## src/rtl/unit_arbiter_pkg.sv

```systemverilog
// Shared types and helpers for the thread-to-unit arbiter: selector encoding,
// operand bundle, memory control words and the memory-side FSM states.
package unit_arbiter_pkg;

  typedef logic [31:0] word_t;

  typedef enum logic [1:0] {
    SEL_NONE = 2'd0,
    SEL_ALU  = 2'd1,
    SEL_MEM  = 2'd2
  } unit_sel_t;

  // For MEM requests: ctrl = MEM_CTRL_*, a = byte address, b = write data.
  typedef struct packed {
    word_t ctrl;
    word_t a;
    word_t b;
  } unit_in_t;

  localparam word_t MEM_CTRL_READ  = 32'd0;
  localparam word_t MEM_CTRL_WRITE = 32'd1;

  typedef enum logic {
    MEM_ARB_IDLE = 1'b0,
    MEM_ARB_BUSY = 1'b1
  } mem_arb_state_t;

  // Circular successor with an explicit compare so non-power-of-2 counts wrap correctly.
  function automatic logic [4:0] rr_next(input logic [4:0] idx, input logic [4:0] n);
    logic [4:0] nxt;
    if (idx == (n - 5'd1)) begin
      nxt = 5'd0;
    end else begin
      nxt = idx + 5'd1;
    end
    return nxt;
  endfunction

endpackage

```

## src/rtl/unit_arbiter_if.sv

```systemverilog
// Thread-array and shared-unit signal bundle; master is the arbiter's view,
// slave is the view of the threads and units around it.
interface unit_arbiter_if
  import unit_arbiter_pkg::*;
#(
  parameter int N_THREADS = 4
);

  unit_sel_t [N_THREADS-1:0] thr_sel;
  unit_in_t  [N_THREADS-1:0] thr_in;
  logic      [N_THREADS-1:0] thr_ready;
  word_t     [N_THREADS-1:0] thr_out;

  unit_in_t alu_in;
  word_t    alu_out;

  logic  mem_req;
  word_t mem_ctrl;
  word_t mem_addr;
  word_t mem_wdata;
  logic  mem_ack;
  word_t mem_rdata;

  modport master (
    input  thr_sel, thr_in, alu_out, mem_ack, mem_rdata,
    output thr_ready, thr_out, alu_in, mem_req, mem_ctrl, mem_addr, mem_wdata
  );

  modport slave (
    output thr_sel, thr_in, alu_out, mem_ack, mem_rdata,
    input  thr_ready, thr_out, alu_in, mem_req, mem_ctrl, mem_addr, mem_wdata
  );

endinterface

```

## src/rtl/unit_arbiter_rr_arbiter.sv

```systemverilog
// Combinational round-robin picker: first requester at or after ptr_i,
// searching circularly.
module rr_arbiter #(
  parameter int N     = 4,
  parameter int IDX_W = (N > 1) ? $clog2(N) : 1
) (
  input  logic [N-1:0]     req_i,
  input  logic [IDX_W-1:0] ptr_i,
  output logic [N-1:0]     gnt_onehot_o,
  output logic [IDX_W-1:0] gnt_idx_o,
  output logic             any_o
);

  logic [IDX_W:0]   cand_s;
  logic [IDX_W-1:0] idx_s;
  logic             any_s;

  // Candidate index is wrapped by subtraction, never by dropping bits.
  always_comb begin
    cand_s = '0;
    idx_s  = '0;
    any_s  = 1'b0;
    for (int i = 0; i < N; i++) begin
      cand_s = {1'b0, ptr_i} + (IDX_W+1)'(i);
      if (cand_s >= (IDX_W+1)'(N)) begin
        cand_s = cand_s - (IDX_W+1)'(N);
      end else begin
        cand_s = cand_s;
      end
      if (!any_s && req_i[cand_s[IDX_W-1:0]]) begin
        any_s = 1'b1;
        idx_s = cand_s[IDX_W-1:0];
      end else begin
        any_s = any_s;
      end
    end
  end

  always_comb begin
    gnt_onehot_o = '0;
    if (any_s) begin
      gnt_onehot_o[idx_s] = 1'b1;
    end else begin
      gnt_onehot_o = '0;
    end
    gnt_idx_o = idx_s;
    any_o     = any_s;
  end

endmodule

```

## src/rtl/unit_arbiter.sv

```systemverilog
// Shares one combinational ALU and one handshaked memory port among N_THREADS
// thread cores, with an independent round-robin pointer per unit.
module unit_arbiter
  import unit_arbiter_pkg::*;
#(
  parameter int N_THREADS = 4
) (
  input  logic           clk_i,
  input  logic           rst_i,
  unit_arbiter_if.master bus
);

  localparam int IDX_W = (N_THREADS > 1) ? $clog2(N_THREADS) : 1;

  logic [N_THREADS-1:0] alu_req_s, mem_reqv_s;
  logic [N_THREADS-1:0] alu_gnt_s, mem_gnt_s;
  logic [IDX_W-1:0]     alu_gnt_idx_s, mem_gnt_idx_s;
  logic                 alu_any_s, mem_any_s;

  logic [IDX_W-1:0] alu_ptr_q, alu_ptr_d;
  logic [IDX_W-1:0] mem_ptr_q, mem_ptr_d;
  logic [IDX_W-1:0] owner_q, owner_d;
  mem_arb_state_t   state_q, state_d;
  unit_in_t         payload_q, payload_d;
  unit_in_t         mem_pick_s;
  logic             mem_done_s;

  logic [N_THREADS-1:0] thr_ready_s;
  word_t [N_THREADS-1:0] thr_out_s;
  unit_in_t             alu_in_s;

  function automatic logic [IDX_W-1:0] next_idx(input logic [IDX_W-1:0] idx);
    return IDX_W'(rr_next(5'(idx), 5'(N_THREADS)));
  endfunction

  always_comb begin
    for (int i = 0; i < N_THREADS; i++) begin
      alu_req_s[i]  = (bus.thr_sel[i] == SEL_ALU);
      mem_reqv_s[i] = (bus.thr_sel[i] == SEL_MEM);
    end
  end

  rr_arbiter #(.N(N_THREADS), .IDX_W(IDX_W)) u_alu_rr (
    .req_i        (alu_req_s),
    .ptr_i        (alu_ptr_q),
    .gnt_onehot_o (alu_gnt_s),
    .gnt_idx_o    (alu_gnt_idx_s),
    .any_o        (alu_any_s)
  );

  rr_arbiter #(.N(N_THREADS), .IDX_W(IDX_W)) u_mem_rr (
    .req_i        (mem_reqv_s),
    .ptr_i        (mem_ptr_q),
    .gnt_onehot_o (mem_gnt_s),
    .gnt_idx_o    (mem_gnt_idx_s),
    .any_o        (mem_any_s)
  );

  // State register: pointers, memory FSM and the latched transaction.
  always_ff @(posedge clk_i) begin
    if (rst_i) begin
      alu_ptr_q <= '0;
      mem_ptr_q <= '0;
      owner_q   <= '0;
      state_q   <= MEM_ARB_IDLE;
      payload_q <= '0;
    end else begin
      alu_ptr_q <= alu_ptr_d;
      mem_ptr_q <= mem_ptr_d;
      owner_q   <= owner_d;
      state_q   <= state_d;
      payload_q <= payload_d;
    end
  end

  // Payload of the memory winner, AND-OR selected by the one-hot grant.
  always_comb begin
    mem_pick_s = '0;
    for (int i = 0; i < N_THREADS; i++) begin
      if (mem_gnt_s[i]) begin
        mem_pick_s = mem_pick_s | bus.thr_in[i];
      end else begin
        mem_pick_s = mem_pick_s;
      end
    end
  end

  // Next state: ALU pointer advances past each grant; memory FSM latches the
  // winner in IDLE and completes to that same owner on ack.
  always_comb begin
    state_d    = state_q;
    owner_d    = owner_q;
    payload_d  = payload_q;
    mem_ptr_d  = mem_ptr_q;
    mem_done_s = 1'b0;
    if (alu_any_s) begin
      alu_ptr_d = next_idx(alu_gnt_idx_s);
    end else begin
      alu_ptr_d = alu_ptr_q;
    end
    case (state_q)
      MEM_ARB_IDLE: begin
        if (mem_any_s) begin
          owner_d   = mem_gnt_idx_s;
          payload_d = mem_pick_s;
          state_d   = MEM_ARB_BUSY;
        end else begin
          state_d = MEM_ARB_IDLE;
        end
      end
      MEM_ARB_BUSY: begin
        if (bus.mem_ack) begin
          mem_done_s = 1'b1;
          mem_ptr_d  = next_idx(owner_q);
          state_d    = MEM_ARB_IDLE;
        end else begin
          state_d = MEM_ARB_BUSY;
        end
      end
      default: begin
        state_d = MEM_ARB_IDLE;
      end
    endcase
  end

  // Per-thread completion: NONE/undefined selects complete immediately.
  always_comb begin
    thr_ready_s = '0;
    thr_out_s   = '0;
    for (int i = 0; i < N_THREADS; i++) begin
      case (bus.thr_sel[i])
        SEL_ALU: begin
          if (alu_gnt_s[i]) begin
            thr_ready_s[i] = 1'b1;
            thr_out_s[i]   = bus.alu_out;
          end else begin
            thr_ready_s[i] = 1'b0;
          end
        end
        SEL_MEM: begin
          thr_ready_s[i] = 1'b0;
        end
        default: begin
          thr_ready_s[i] = 1'b1;
        end
      endcase
    end
    if (mem_done_s) begin
      thr_ready_s[owner_q] = 1'b1;
      thr_out_s[owner_q]   = bus.mem_rdata;
    end else begin
      thr_ready_s = thr_ready_s;
    end
    if (alu_any_s) begin
      alu_in_s = bus.thr_in[alu_gnt_idx_s];
    end else begin
      alu_in_s = '0;
    end
  end

  // Everything visible outside is held at zero while reset is asserted.
  always_comb begin
    if (rst_i) begin
      bus.thr_ready = '0;
      bus.thr_out   = '0;
      bus.alu_in    = '0;
      bus.mem_req   = 1'b0;
      bus.mem_ctrl  = '0;
      bus.mem_addr  = '0;
      bus.mem_wdata = '0;
    end else begin
      bus.thr_ready = thr_ready_s;
      bus.thr_out   = thr_out_s;
      bus.alu_in    = alu_in_s;
      bus.mem_req   = (state_q == MEM_ARB_BUSY);
      bus.mem_ctrl  = payload_q.ctrl;
      bus.mem_addr  = payload_q.a;
      bus.mem_wdata = payload_q.b;
    end
  end

endmodule

```

## src/flat_wrapper.sv

```systemverilog
// flat-port wrapper written by rule: the top's interface ports become plain ports
module unit_arbiter_flat import unit_arbiter_pkg::*;
#(
  parameter int N_THREADS = 4
)
  (clk_i, rst_i, bus_thr_sel, bus_thr_in, bus_alu_out, bus_mem_ack, bus_mem_rdata, bus_thr_ready, bus_thr_out, bus_alu_in, bus_mem_req, bus_mem_ctrl, bus_mem_addr, bus_mem_wdata);
  unit_arbiter_if #(.N_THREADS(N_THREADS)) bus_i ();
  input  logic clk_i;
  input  logic rst_i;
  input wire logic [$bits(bus_i.thr_sel)-1:0] bus_thr_sel;
  input wire logic [$bits(bus_i.thr_in)-1:0] bus_thr_in;
  input wire logic [$bits(bus_i.alu_out)-1:0] bus_alu_out;
  input wire logic [$bits(bus_i.mem_ack)-1:0] bus_mem_ack;
  input wire logic [$bits(bus_i.mem_rdata)-1:0] bus_mem_rdata;
  output wire logic [$bits(bus_i.thr_ready)-1:0] bus_thr_ready;
  output wire logic [$bits(bus_i.thr_out)-1:0] bus_thr_out;
  output wire logic [$bits(bus_i.alu_in)-1:0] bus_alu_in;
  output wire logic [$bits(bus_i.mem_req)-1:0] bus_mem_req;
  output wire logic [$bits(bus_i.mem_ctrl)-1:0] bus_mem_ctrl;
  output wire logic [$bits(bus_i.mem_addr)-1:0] bus_mem_addr;
  output wire logic [$bits(bus_i.mem_wdata)-1:0] bus_mem_wdata;
  assign bus_i.thr_sel = bus_thr_sel;
  assign bus_i.thr_in = bus_thr_in;
  assign bus_i.alu_out = bus_alu_out;
  assign bus_i.mem_ack = bus_mem_ack;
  assign bus_i.mem_rdata = bus_mem_rdata;
  assign bus_thr_ready = bus_i.thr_ready;
  assign bus_thr_out = bus_i.thr_out;
  assign bus_alu_in = bus_i.alu_in;
  assign bus_mem_req = bus_i.mem_req;
  assign bus_mem_ctrl = bus_i.mem_ctrl;
  assign bus_mem_addr = bus_i.mem_addr;
  assign bus_mem_wdata = bus_i.mem_wdata;
  unit_arbiter #(.N_THREADS(N_THREADS)) u_core (.clk_i(clk_i), .rst_i(rst_i), .bus(bus_i));
endmodule
```

## config.mk

```make
export PLATFORM = asap7
export DESIGN_NAME = unit_arbiter_flat
export DESIGN_NICKNAME = d
export VERILOG_FILES = /design/src/rtl/unit_arbiter_pkg.sv /design/src/rtl/unit_arbiter_if.sv /design/src/rtl/unit_arbiter_rr_arbiter.sv /design/src/rtl/unit_arbiter.sv /design/src/flat_wrapper.sv
export SDC_FILE = /design/constraint.sdc
export NUM_CORES = 1
export LEC_CHECK = 0
export BUFFER_PORTS_ARGS = -buffer_cell BUFx4_ASAP7_75t_R
export CAP_MARGIN = 20
export CELL_PAD_IN_SITES_DETAIL_PLACEMENT = 2
export CELL_PAD_IN_SITES_GLOBAL_PLACEMENT = 2
export CORE_MARGIN = 1.5
export CORE_UTILIZATION = 32
export CORNER = BC
export CTS_CLUSTER_DIAMETER = 8
export DETAILED_ROUTE_END_ITERATION = 12
export PLACE_DENSITY_LB_ADDON = 0.1
export SLEW_MARGIN = 40
export SYNTH_ARGS = -nofsm -noshare
export SYNTH_HDL_FRONTEND = slang
export SYNTH_SLANG_ARGS = --single-unit
```

## constraint.sdc

```tcl
# times in ps, capacitances in fF
create_clock -name clk_i -period 330 [get_ports clk_i]
set_input_delay 66 -clock clk_i [delete_from_list [all_inputs] [get_ports clk_i]]
set_output_delay 66 -clock clk_i [all_outputs]
set_load 2 [all_outputs]
```

==> flow_summary_export.csv, run 1 <==
group,metric,value,unit
synthesis,syn_inst,2181,
cells_and_area,drive_gt1_frac,0.671,
synthesis,syn_area,270,sq um
routing,vias,29000,
grt,gr-usage-all-layers,0.153,
sta,fin_crit,358,ps
sta,max_freq,2.80,GHz
synthesis,synth_cell_types,39,
clock_network,path_clk_slew,19,ps
cells_and_area,final_common_cell,"BUFx4",
pwr,p_leak,255,nW
grt,grt_pass1_wl,19.0,mm
pwr,total_power,3.07,mW
clock_network,cts_tree,"built",
sta,finalHoldViolCount,0,
floorplan,die_h,32.1,um
routing,drt-total-wl,13.9,mm
routing,routedWlPerCell,4.40,um
sta,finalWorstSetupSlack,-27.6,ps
routing,vias_per_cell,9.18,
hold_path,min_path_type,"in2reg",
sta,finalCritPeriodShare,1.08,
critical_path,max_stage_delay,50,ps
floorplan,core_area,838,sq um
flow_run,cap_violations,0,
synthesis,synthArstFlopShare,0,
critical_path,ff2ff_path_depth,7,
critical_path,reg2reg_to,"u_core.payload_q[27]",
place,place_congestion,0.607,
cells_and_area,antennaDiodeCount,0,
routing,drc,0,
hold_path,hp-start,"bus_thr_in[305]",
critical_path,cp_cell_sequence,"INVx2, AO32x1, AO21x1, AO21x2, BUFx12f, BUFx6f, BUFx12f, AND3x1, OA31x2, BUFx4",
clock_network,cts_inserted_buffers,9,
clock_network,htreeDepth,3,
routing,dr.pass1.iters,4,
clock_network,insertion_delay,48,ps
place,port_buffers,783,
synthesis,ys_ff_latch,103,
routing,drt-initial-drc-count,699,
pwr,ir_drop,0.00311,V
floorplan,placementRows,107,
pwr,p_per_area,8260,nW/um^2
status,violations,"setup timing",
synthesis,syn_nets,2640,
critical_path,start_kind,"flop",
grt,overflow,0,
floorplan,start_util,0.322,
status,status,"finished with violations",
critical_path,crit_required,264,ps
synthesis,synth_flop_cell,"DFFHQNx1",
cells_and_area,fill_cells,5257,
sta,grt_setup_unrepaired,"yes",
critical_path,cp_max_fo,11,
place,dp_hpwl,10.5,mm
synthesis,synth_seq_area_share,0.111,
critical_path,endpoint_kind,"primary output",
critical_path,cp_slowest_cell,"DFFHQNx2",
grt,grt_max_degree,61,
hold_path,hold_depth,3,
cells_and_area,final_cell_mix,"692 x BUFx4, 349 x AND3x1, 202 x OA21x2",
critical_path,critPathMostFrequentCell,"BUFx12f",
sta,slew_headroom,0.388,
cells_and_area,areaGrowthSynthToFinish,37.7,%
synthesis,yosys_warnings,1,
sta,slew_viol_final,0,
sta,setup_viol,219,
place,post-place-ws,-14.1,ps
synthesis,syn_avg_cell_area,0.124,sq um
critical_path,critical_path_class,"reg2out",
critical_path,rrSetupSlack,32,ps
cells_and_area,nets,3350,
clock_network,cts.sinks,103,
clock_network,clk_path_buf_depth,2,
sta,tightest_slew,196,ps
clock_network,cts_hold_buf,0,
sta,skew,3.23,ps
floorplan,pin_count,784,
floorplan,die_area,1030,sq um
critical_path,worstPathArrival,292,ps
critical_path,r2r_start,"u_core.mem_ptr_q[1]",
hold_path,holdPathEnd,"u_core.payload_q[17]",
floorplan,die_w,32.1,um
clock_network,cts_root_buffer,"BUFx8",
routing,ant_nets,0,
grt,grt_pass1_vias,26700,
[how the worst max path moves through the flow]
| stage | cells past startpoint | end | slack (ps) | from |
|---|---|---|---|---|
| CTS | 9 | bus_alu_in[77] | -24 | u_core.alu_ptr_q[1] |
| detailed placement | 10 | bus_alu_in[62] | -14 | bus_thr_sel[5] |
| floorplan | 8 | bus_alu_in[77] | 43 | bus_thr_sel[3] |
| global placement | 10 | bus_alu_in[5] | -9 | bus_thr_sel[5] |
| global route | 10 | bus_alu_in[32] | -36 | u_core.alu_ptr_q[1] |
| finish | 10 | bus_alu_in[32] | -28 | u_core.alu_ptr_q[1] |
[per-stage QoR]
step                      cell area (sq um)  hold WS, ps  setup TNS [ps]   util  cells
final                                   372         52.9           -3259  0.444   3164
after global routing                    372         49.0           -5251  0.444   3164
after CTS                               367         47.6           -3618  0.438   3144
after detailed placement                353         54.5            -894  0.422   3103
after global placement                  353         53.9            -430  0.422   3103
after floorplan                         270         52.0               0      -   2181
[where the power goes]
part	switching, mW	leakage (nW)	internal (mW)	total, mW
Sequential	0.0489	16.7	0.553	0.602
Combinational	0.982	236	1.10	2.08
Clock	0.211	2.23	0.182	0.392
Total	1.24	255	1.83	3.07
[critical path, delay by kind of cell (launching register included)]
kind | cells | cell delay, ps
AOI/OAI and AO/OA | 4 | 83
buffers and inverters | 5 | 77
DFF | 1 | 50
and+or+nand+nor | 1 | 20
[synth_stat cells (17+ instances only)]
cell type | n | area share
AND2x2 | 142 | 0.046
AND3x1 | 349 | 0.11
AND4x1 | 97 | 0.037
AND5x1 | 32 | 0.014
AO211x2 | 32 | 0.028
AO21x1 | 89 | 0.029
AO221x1 | 17 | 0.0092
AO31x2 | 97 | 0.084
AO32x1 | 34 | 0.015
AOI21x1 | 53 | 0.023
BUFx2 | 253 | 0.068
BUFx3 | 43 | 0.014
DFFHQNx1 | 103 | 0.11
NAND2x1 | 25 | 0.0081
NOR2x1 | 100 | 0.032
OA211x2 | 201 | 0.087
OA21x2 | 202 | 0.076
OA31x2 | 192 | 0.16
OR3x1 | 54 | 0.017
[registers in the layout, indices dropped and copies added, names as in the netlist]
name / cells
u_core.payload_q: 96
u_core.owner_q: 2
u_core.state_q: 1
u_core.mem_ptr_q: 2
u_core.alu_ptr_q: 2
[layout make-up]
class	count	area (sq um)	share of cell area
multi-input combinational	1745	216	0.580
timing repair buffer	1016	115	0.308
sequential	103	30.1	0.0809
tap	268	7.81	0.0210
clock buffer	12	2.16	0.00580
inverter	16	0.904	0.00243
clock inverter	4	0.816	0.00220
[logic make-up (layout without fill, tap and decap cells)]
logic type,count (synthesis),in the layout,share of synthesized area
AOI/OAI and AO/OA,933,933,0.514
DFF,103,103,0.111
buffers and inverters,336,1048,0.102
xor gates and xnor gates,2,2,0.00119
and+or+nand+nor,807,810,0.271
[repair_timing]
action | CTS | global route
cloned | 14 | 12
setup buffers | 11 | 8
endpoints found under the setup margin | 228 | 228
pin swaps | 54 | 39
gates resized for setup | 175 | 85
[layer usage]
metal	share of wire	GRT usage	routed length, um	up-vias
M7	0	0	0	-
M6	0	0	0	0
M5	0.070	0.0658	981	4
M4	0.13	0.0755	1760	554
M3	0.44	0.288	6180	2218
M2	0.36	0.322	4990	16400
M1	-	-	-	9903
No activity file was read; power rests on OpenSTA's default activity.
==> run 2: changes to the inputs <==
--- a/config.mk
+++ b/config.mk
@@ -6,7 +6,7 @@
 export NUM_CORES = 1
 export LEC_CHECK = 0
 export BUFFER_PORTS_ARGS = -buffer_cell BUFx4_ASAP7_75t_R
-export CAP_MARGIN = 20
+export CAP_MARGIN = 10
 export CELL_PAD_IN_SITES_DETAIL_PLACEMENT = 2
 export CELL_PAD_IN_SITES_GLOBAL_PLACEMENT = 2
 export CORE_MARGIN = 1.5
@@ -15,6 +15,7 @@
 export CTS_CLUSTER_DIAMETER = 8
 export DETAILED_ROUTE_END_ITERATION = 12
 export PLACE_DENSITY_LB_ADDON = 0.1
+export SKIP_LAST_GASP = 1
 export SLEW_MARGIN = 40
 export SYNTH_ARGS = -nofsm -noshare
 export SYNTH_HDL_FRONTEND = slang
==> run 2 against run 1 <==
Against the previous run: the flow still finishes with violations (setup timing); via count down 0.15%; wire length shrank 0.62%; critical path depth is the same; utilization shrank 0.46 points; critical path type unchanged; global-route usage about the same; final cell count decreased by 0.22%; clock skew down 0.22 ps.
==> flow_summary_export.csv, run 2 (synthesized netlist as in run 1, its figures left out) <==
group,metric,value,unit
status,status,"finished with violations",
status,violations,"setup timing",
pwr,ir_drop,0.00289,V
cells_and_area,final_core_util,0.439,
place,place_congestion,0.607,
critical_path,start_kind,"flop",
clock_network,cts.sinks,103,
grt,grt_max_degree,61,
clock_network,clk_path_buf_depth,2,
critical_path,cp_num_buf_inv,5,
sta,grt_setup_unrepaired,"yes",
floorplan,placementRows,107,
flow_run,cap_violations,0,
cells_and_area,final_common_cell,"BUFx4",
cells_and_area,nets,3343,
critical_path,cp_top_family,"buffers and inverters",
cells_and_area,drive_gt1_frac,0.668,
pwr,p_leak,250,nW
critical_path,crit_required,264,ps
sta,slew_headroom,0.375,
routing,drt-total-wl,13.8,mm
sta,slew_viol_final,0,
cells_and_area,largest_reg_flops,96,
grt,gr-usage-all-layers,0.153,
routing,vias,29000,
clock_network,cts_hold_buf,0,
cells_and_area,final_area,368,sq um
sta,fin_crit,359,ps
place,port_buffers,783,
grt,grt_util_m2,0.322,
sta,finalHoldViolCount,0,
place,dp_hpwl,10.5,mm
floorplan,die_area,1030,sq um
floorplan,core_area,838,sq um
routing,drt-initial-drc-count,679,
critical_path,critical_path_class,"reg2out",
critical_path,cp_slowest_cell,"DFFHQNx2",
sta,skew,3.02,ps
sta,setup_viol,216,
routing,routedWlPerCell,4.38,um
floorplan,die_w,32.1,um
critical_path,cp_cell_sequence,"INVx2, AND3x1, AO21x1, AOI221x1, BUFx6f, BUFx6f, BUFx12f, AND3x1, OA31x2, BUFx4",
cells_and_area,largest-register,"u_core.payload_q",
grt,grt_pass1_vias,26700,
routing,drc,0,
critical_path,max_stage_delay,50,ps
routing,dr.pass1.iters,4,
floorplan,pin_count,784,
critical_path,worstPathArrival,293,ps
grt,busiest_layer,"M2",
clock_network,htreeDepth,3,
routing,vias_per_cell,9.18,
routing,ant_nets,0,
floorplan,start_util,0.322,
clock_network,cts_root_buffer,"BUFx8",
clock_network,cts_inserted_buffers,9,
grt,grt_pass1_wl,19.0,mm
sta,tightest_slew,200,ps
grt,overflow,0,
clock_network,insertion_delay,47,ps
grt,grtUsagem3,0.289,
floorplan,die_h,32.1,um
pwr,total_power,3.04,mW
cells_and_area,antennaDiodeCount,0,
cells_and_area,final_cell_mix,"739 x BUFx4, 349 x AND3x1, 202 x OA21x2",
clock_network,cts_tree,"built",
sta,finalCritPeriodShare,1.09,
sta,finalWorstSetupSlack,-29.3,ps
clock_network,path_clk_slew,18,ps
cells_and_area,fill_cells,5248,
hold_path,min_path_type,"in2reg",
cells_and_area,areaGrowthSynthToFinish,36.3,%
critical_path,cp_max_fo,35,
critical_path,rrSetupSlack,32,ps
grt,m4_usage,0.0753,
pwr,p_per_area,8250,nW/um^2
critical_path,endpoint_kind,"primary output",
sta,max_freq,2.78,GHz
place,dpl-instance-area,353,sq um
[run 2: cell types whose count changed in the layout (fill, tap and decap cells not counted), sizes merged]
cell,delta
BUF,-7
[run 2: tightest hold or removal path, stage by stage]
cell     delay [ps]
BUFx4            16
AO21x1           16
AO211x2          16
[run 2: timing repair]
action                     4_1_cts  5_1_grt
cloned                          14        6
setup endpoints to repair      228      228
pin swaps                       47       26
setup buffers                   11       10
resized for setup              106       51
[run 2: final cells by class]
| class | instances | area (sq um) | area share |
|---|---|---|---|
| multi-input cells | 1745 | 215 | 0.583 |
| repair buffers | 1009 | 112 | 0.303 |
| flip-flops and latches | 103 | 30.1 | 0.0817 |
| well taps | 268 | 7.81 | 0.0212 |
| clock buffers | 12 | 2.16 | 0.00586 |
| inverters | 16 | 0.904 | 0.00246 |
| clock inverters | 4 | 0.816 | 0.00222 |
[run 2: through the flow]
stage	setup TNS, ps	setup WS [ps]	cells	hold slack [ps]
after floorplan	0	43.4	2181	52.0
after global placement	-430	-9.15	3103	53.9
after detailed placement	-894	-14.1	3103	54.5
after CTS	-3859	-23.7	3144	47.6
after global routing	-5654	-36.6	3157	49.0
final	-3629	-29.3	3157	53.0
[run 2: final timing paths]
path / end / startpoint / depth (start not counted)
setup / recovery: bus_alu_in[65] / u_core.alu_ptr_q[1] / 10
hold / removal: u_core.payload_q[46] / bus_thr_in[334] / 3
setup reg to reg: u_core.payload_q[19] / u_core.mem_ptr_q[1] / 7
hold reg to reg: u_core.payload_q[75] / u_core.payload_q[75] / 2
[run 2: power by group]
part / internal [mW] / total (mW) / switching, mW
Combinational: 1.07 / 2.04 / 0.969
Clock: 0.182 / 0.392 / 0.211
Sequential: 0.553 / 0.602 / 0.0490
[run 2: per-layer routing]
| layer | share of wire | vias to the layer above | routed length, um |
|---|---|---|---|
| M1 | - | 9889 | - |
| M2 | 0.36 | 16300 | 4980 |
| M3 | 0.44 | 2223 | 6130 |
| M4 | 0.13 | 560 | 1730 |
| M5 | 0.071 | 4 | 988 |
| M6 | 0 | 0 | 0 |
| M7 | 0 | - | 0 |
==> run 3: changes to the inputs <==
--- a/config.mk
+++ b/config.mk
@@ -5,7 +5,7 @@
 export SDC_FILE = /design/constraint.sdc
 export NUM_CORES = 1
 export LEC_CHECK = 0
-export BUFFER_PORTS_ARGS = -buffer_cell BUFx4_ASAP7_75t_R
+export BUFFER_PORTS_ARGS = -buffer_cell BUFx3_ASAP7_75t_R
 export CAP_MARGIN = 10
 export CELL_PAD_IN_SITES_DETAIL_PLACEMENT = 2
 export CELL_PAD_IN_SITES_GLOBAL_PLACEMENT = 2
@@ -14,7 +14,7 @@
 export CORNER = BC
 export CTS_CLUSTER_DIAMETER = 8
 export DETAILED_ROUTE_END_ITERATION = 12
-export PLACE_DENSITY_LB_ADDON = 0.1
+export PLACE_DENSITY = 0.94
 export SKIP_LAST_GASP = 1
 export SLEW_MARGIN = 40
 export SYNTH_ARGS = -nofsm -noshare
==> run 3 against run 2 <==
Against the previous run: the flow still finishes with violations (setup timing); die area did not move; hold slack got worse by 7.2 ps; register-to-register slack improved by 25 ps; utilization fell by 1.7 points; via count rose by 4.3%; wire length rose by 8.3%; non-clock buffer count fell by 2.
==> flow_summary_export.csv, run 3 (synthesized netlist as in run 1, its figures left out) <==
group,metric,value,unit
clock_network,htreeDepth,3,
floorplan,pin_count,784,
routing,ant_nets,0,
pwr,p_per_area,8550,nW/um^2
sta,finalHoldViolCount,0,
clock_network,cts_tree,"built",
cells_and_area,drive_gt1_frac,0.664,
place,place_congestion,0.649,
routing,drc,0,
critical_path,worstPathArrival,302,ps
pwr,pwr-share-seq,0.199,
sta,tightest_slew,143,ps
grt,grt_max_degree,54,
floorplan,die_area,1030,sq um
critical_path,crit_required,264,ps
sta,slew_headroom,0.554,
clock_network,path_clk_slew,21,ps
cells_and_area,largest_reg_flops,96,
sta,slew_viol_final,0,
cells_and_area,stdcell_count,3155,
clock_network,cts_root_buffer,"BUFx8",
sta,fin_crit,368,ps
cells_and_area,final_common_cell,"BUFx3",
sta,finalWorstSetupSlack,-37.5,ps
sta,finalCritPeriodShare,1.11,
critical_path,cp_max_fo,10,
pwr,power.switching,1.27,mW
routing,drt-initial-drc-count,615,
grt,overflow,0,
pwr,p_sw_frac,0.421,
grt,m4_usage,0.0838,
place,dpl-instance-area,341,sq um
sta,grt_setup_unrepaired,"yes",
floorplan,die_h,32.1,um
critical_path,endpoint_kind,"primary output",
sta,setup_viol,227,
clock_network,cts_inserted_buffers,9,
grt,grt_pass1_wl,19.8,mm
cells_and_area,areaGrowthSynthToFinish,31.1,%
cells_and_area,final_area,354,sq um
place,dp_hpwl,11.4,mm
place,place_inst,3098,
routing,dr.pass1.iters,6,
critical_path,critical_path_class,"reg2out",
clock_network,cts.sinks,103,
clock_network,insertion_delay,49,ps
grt,grt_util_m2,0.309,
cells_and_area,nets,3341,
grt,grtUsagem3,0.333,
floorplan,core_area,838,sq um
floorplan,start_util,0.322,
cells_and_area,largest-register,"u_core.payload_q",
pwr,total_power,3.03,mW
hold_path,min_path_type,"in2reg",
cells_and_area,final_cell_mix,"884 x BUFx3, 348 x AND3x1, 202 x OA21x2",
clock_network,clk_path_buf_depth,2,
cells_and_area,final_core_util,0.423,
pwr,p_leak,241,nW
pwr,power_frac_clock,0.133,
routing,vias,30300,
sta,max_freq,2.72,GHz
routing,vias_per_cell,9.59,
pwr,p_int,1.75,mW
status,status,"finished with violations",
place,port_buffers,783,
critical_path,start_kind,"flop",
flow_run,cap_violations,0,
pwr,p_comb_frac,0.668,
pwr,ir_drop,0.00331,V
grt,grt_pass1_vias,27300,
cells_and_area,antennaDiodeCount,0,
routing,routedWlPerCell,4.75,um
routing,drt-total-wl,15.0,mm
floorplan,die_w,32.1,um
cells_and_area,fill_cells,5094,
status,violations,"setup timing",
sta,skew,4.00,ps
grt,gr-usage-all-layers,0.161,
floorplan,placementRows,107,
grt,busiest_layer,"M3",
[run 3: final timing paths]
kind | startpoint | endpoint | slack [ps] | cells after the start
worst min register to register | u_core.payload_q[39] | u_core.payload_q[39] | 55 | 2
worst max-delay path | u_core.alu_ptr_q[1] | bus_alu_in[10] | -38 | 9
worst min-delay path | bus_thr_in[372] | u_core.payload_q[84] | 46 | 3
worst max register to register | u_core.mem_ptr_q[1] | u_core.payload_q[27] | 57 | 7
[run 3: what timing repair did]
item                                    in CTS  in global routing
hold endpoints to repair                     0                  0
gates cloned                                 6                 13
endpoints found under the setup margin     218                228
setup buffers                                2                 21
gates resized for setup                     43                 61
pin swaps                                   14                 17
hold buffers                                 0                  0
[run 3: final cells by class]
type / instances / area, sq um / share of cell area
inverters: 16 / 0.904 / 0.00255
clock buffers: 11 / 2.13 / 0.00601
clock inverters: 5 / 0.962 / 0.00272
repair buffers: 1007 / 99.1 / 0.280
well taps: 268 / 7.81 / 0.0221
flip-flops and latches: 103 / 30.0 / 0.0848
multi-input cells: 1745 / 213 / 0.602
[run 3: power groups by stage]
stage / sequential, mW / combinational (mW) / clock (mW)
final: 0.604 / 2.02 / 0.403
after global routing: 0.606 / 2.06 / 0.412
after CTS: 0.603 / 1.91 / 0.397
after detailed placement: 0.619 / 1.86 / 0
after global placement: 0.616 / 1.82 / 0
after floorplan: 0.610 / 1.25 / 0
[run 3: metrics by stage]
step	setup TNS (ps)	worst slack (ps)	hold WS [ps]
6_report	-5701	-37.5	45.7
4_1_cts	-4301	-29.2	43.6
2_1_floorplan	0	43.4	52.0
5_1_grt	-7681	-49.4	43.0
3_3_place_gp	-0.527	-0.512	54.1
3_5_place_dp	-217	-9.40	54.8
[run 3: metal layers]
metal,part of all wire,wire (um)
M2,0.31,4650
M4,0.15,2230
M5,0.060,896
M3,0.48,7200
M7,0.00047,7
M6,0.00033,5
[run 3: critical path: stages (launching register included)]
cell and delay (ps):
DFFHQNx1 48, BUFx3 21, OR3x1 22, NAND2x1 12, AO221x2 31, BUFx6f 19
BUFx12f 22, AO31x2 19, OA31x2 22, BUFx3 14
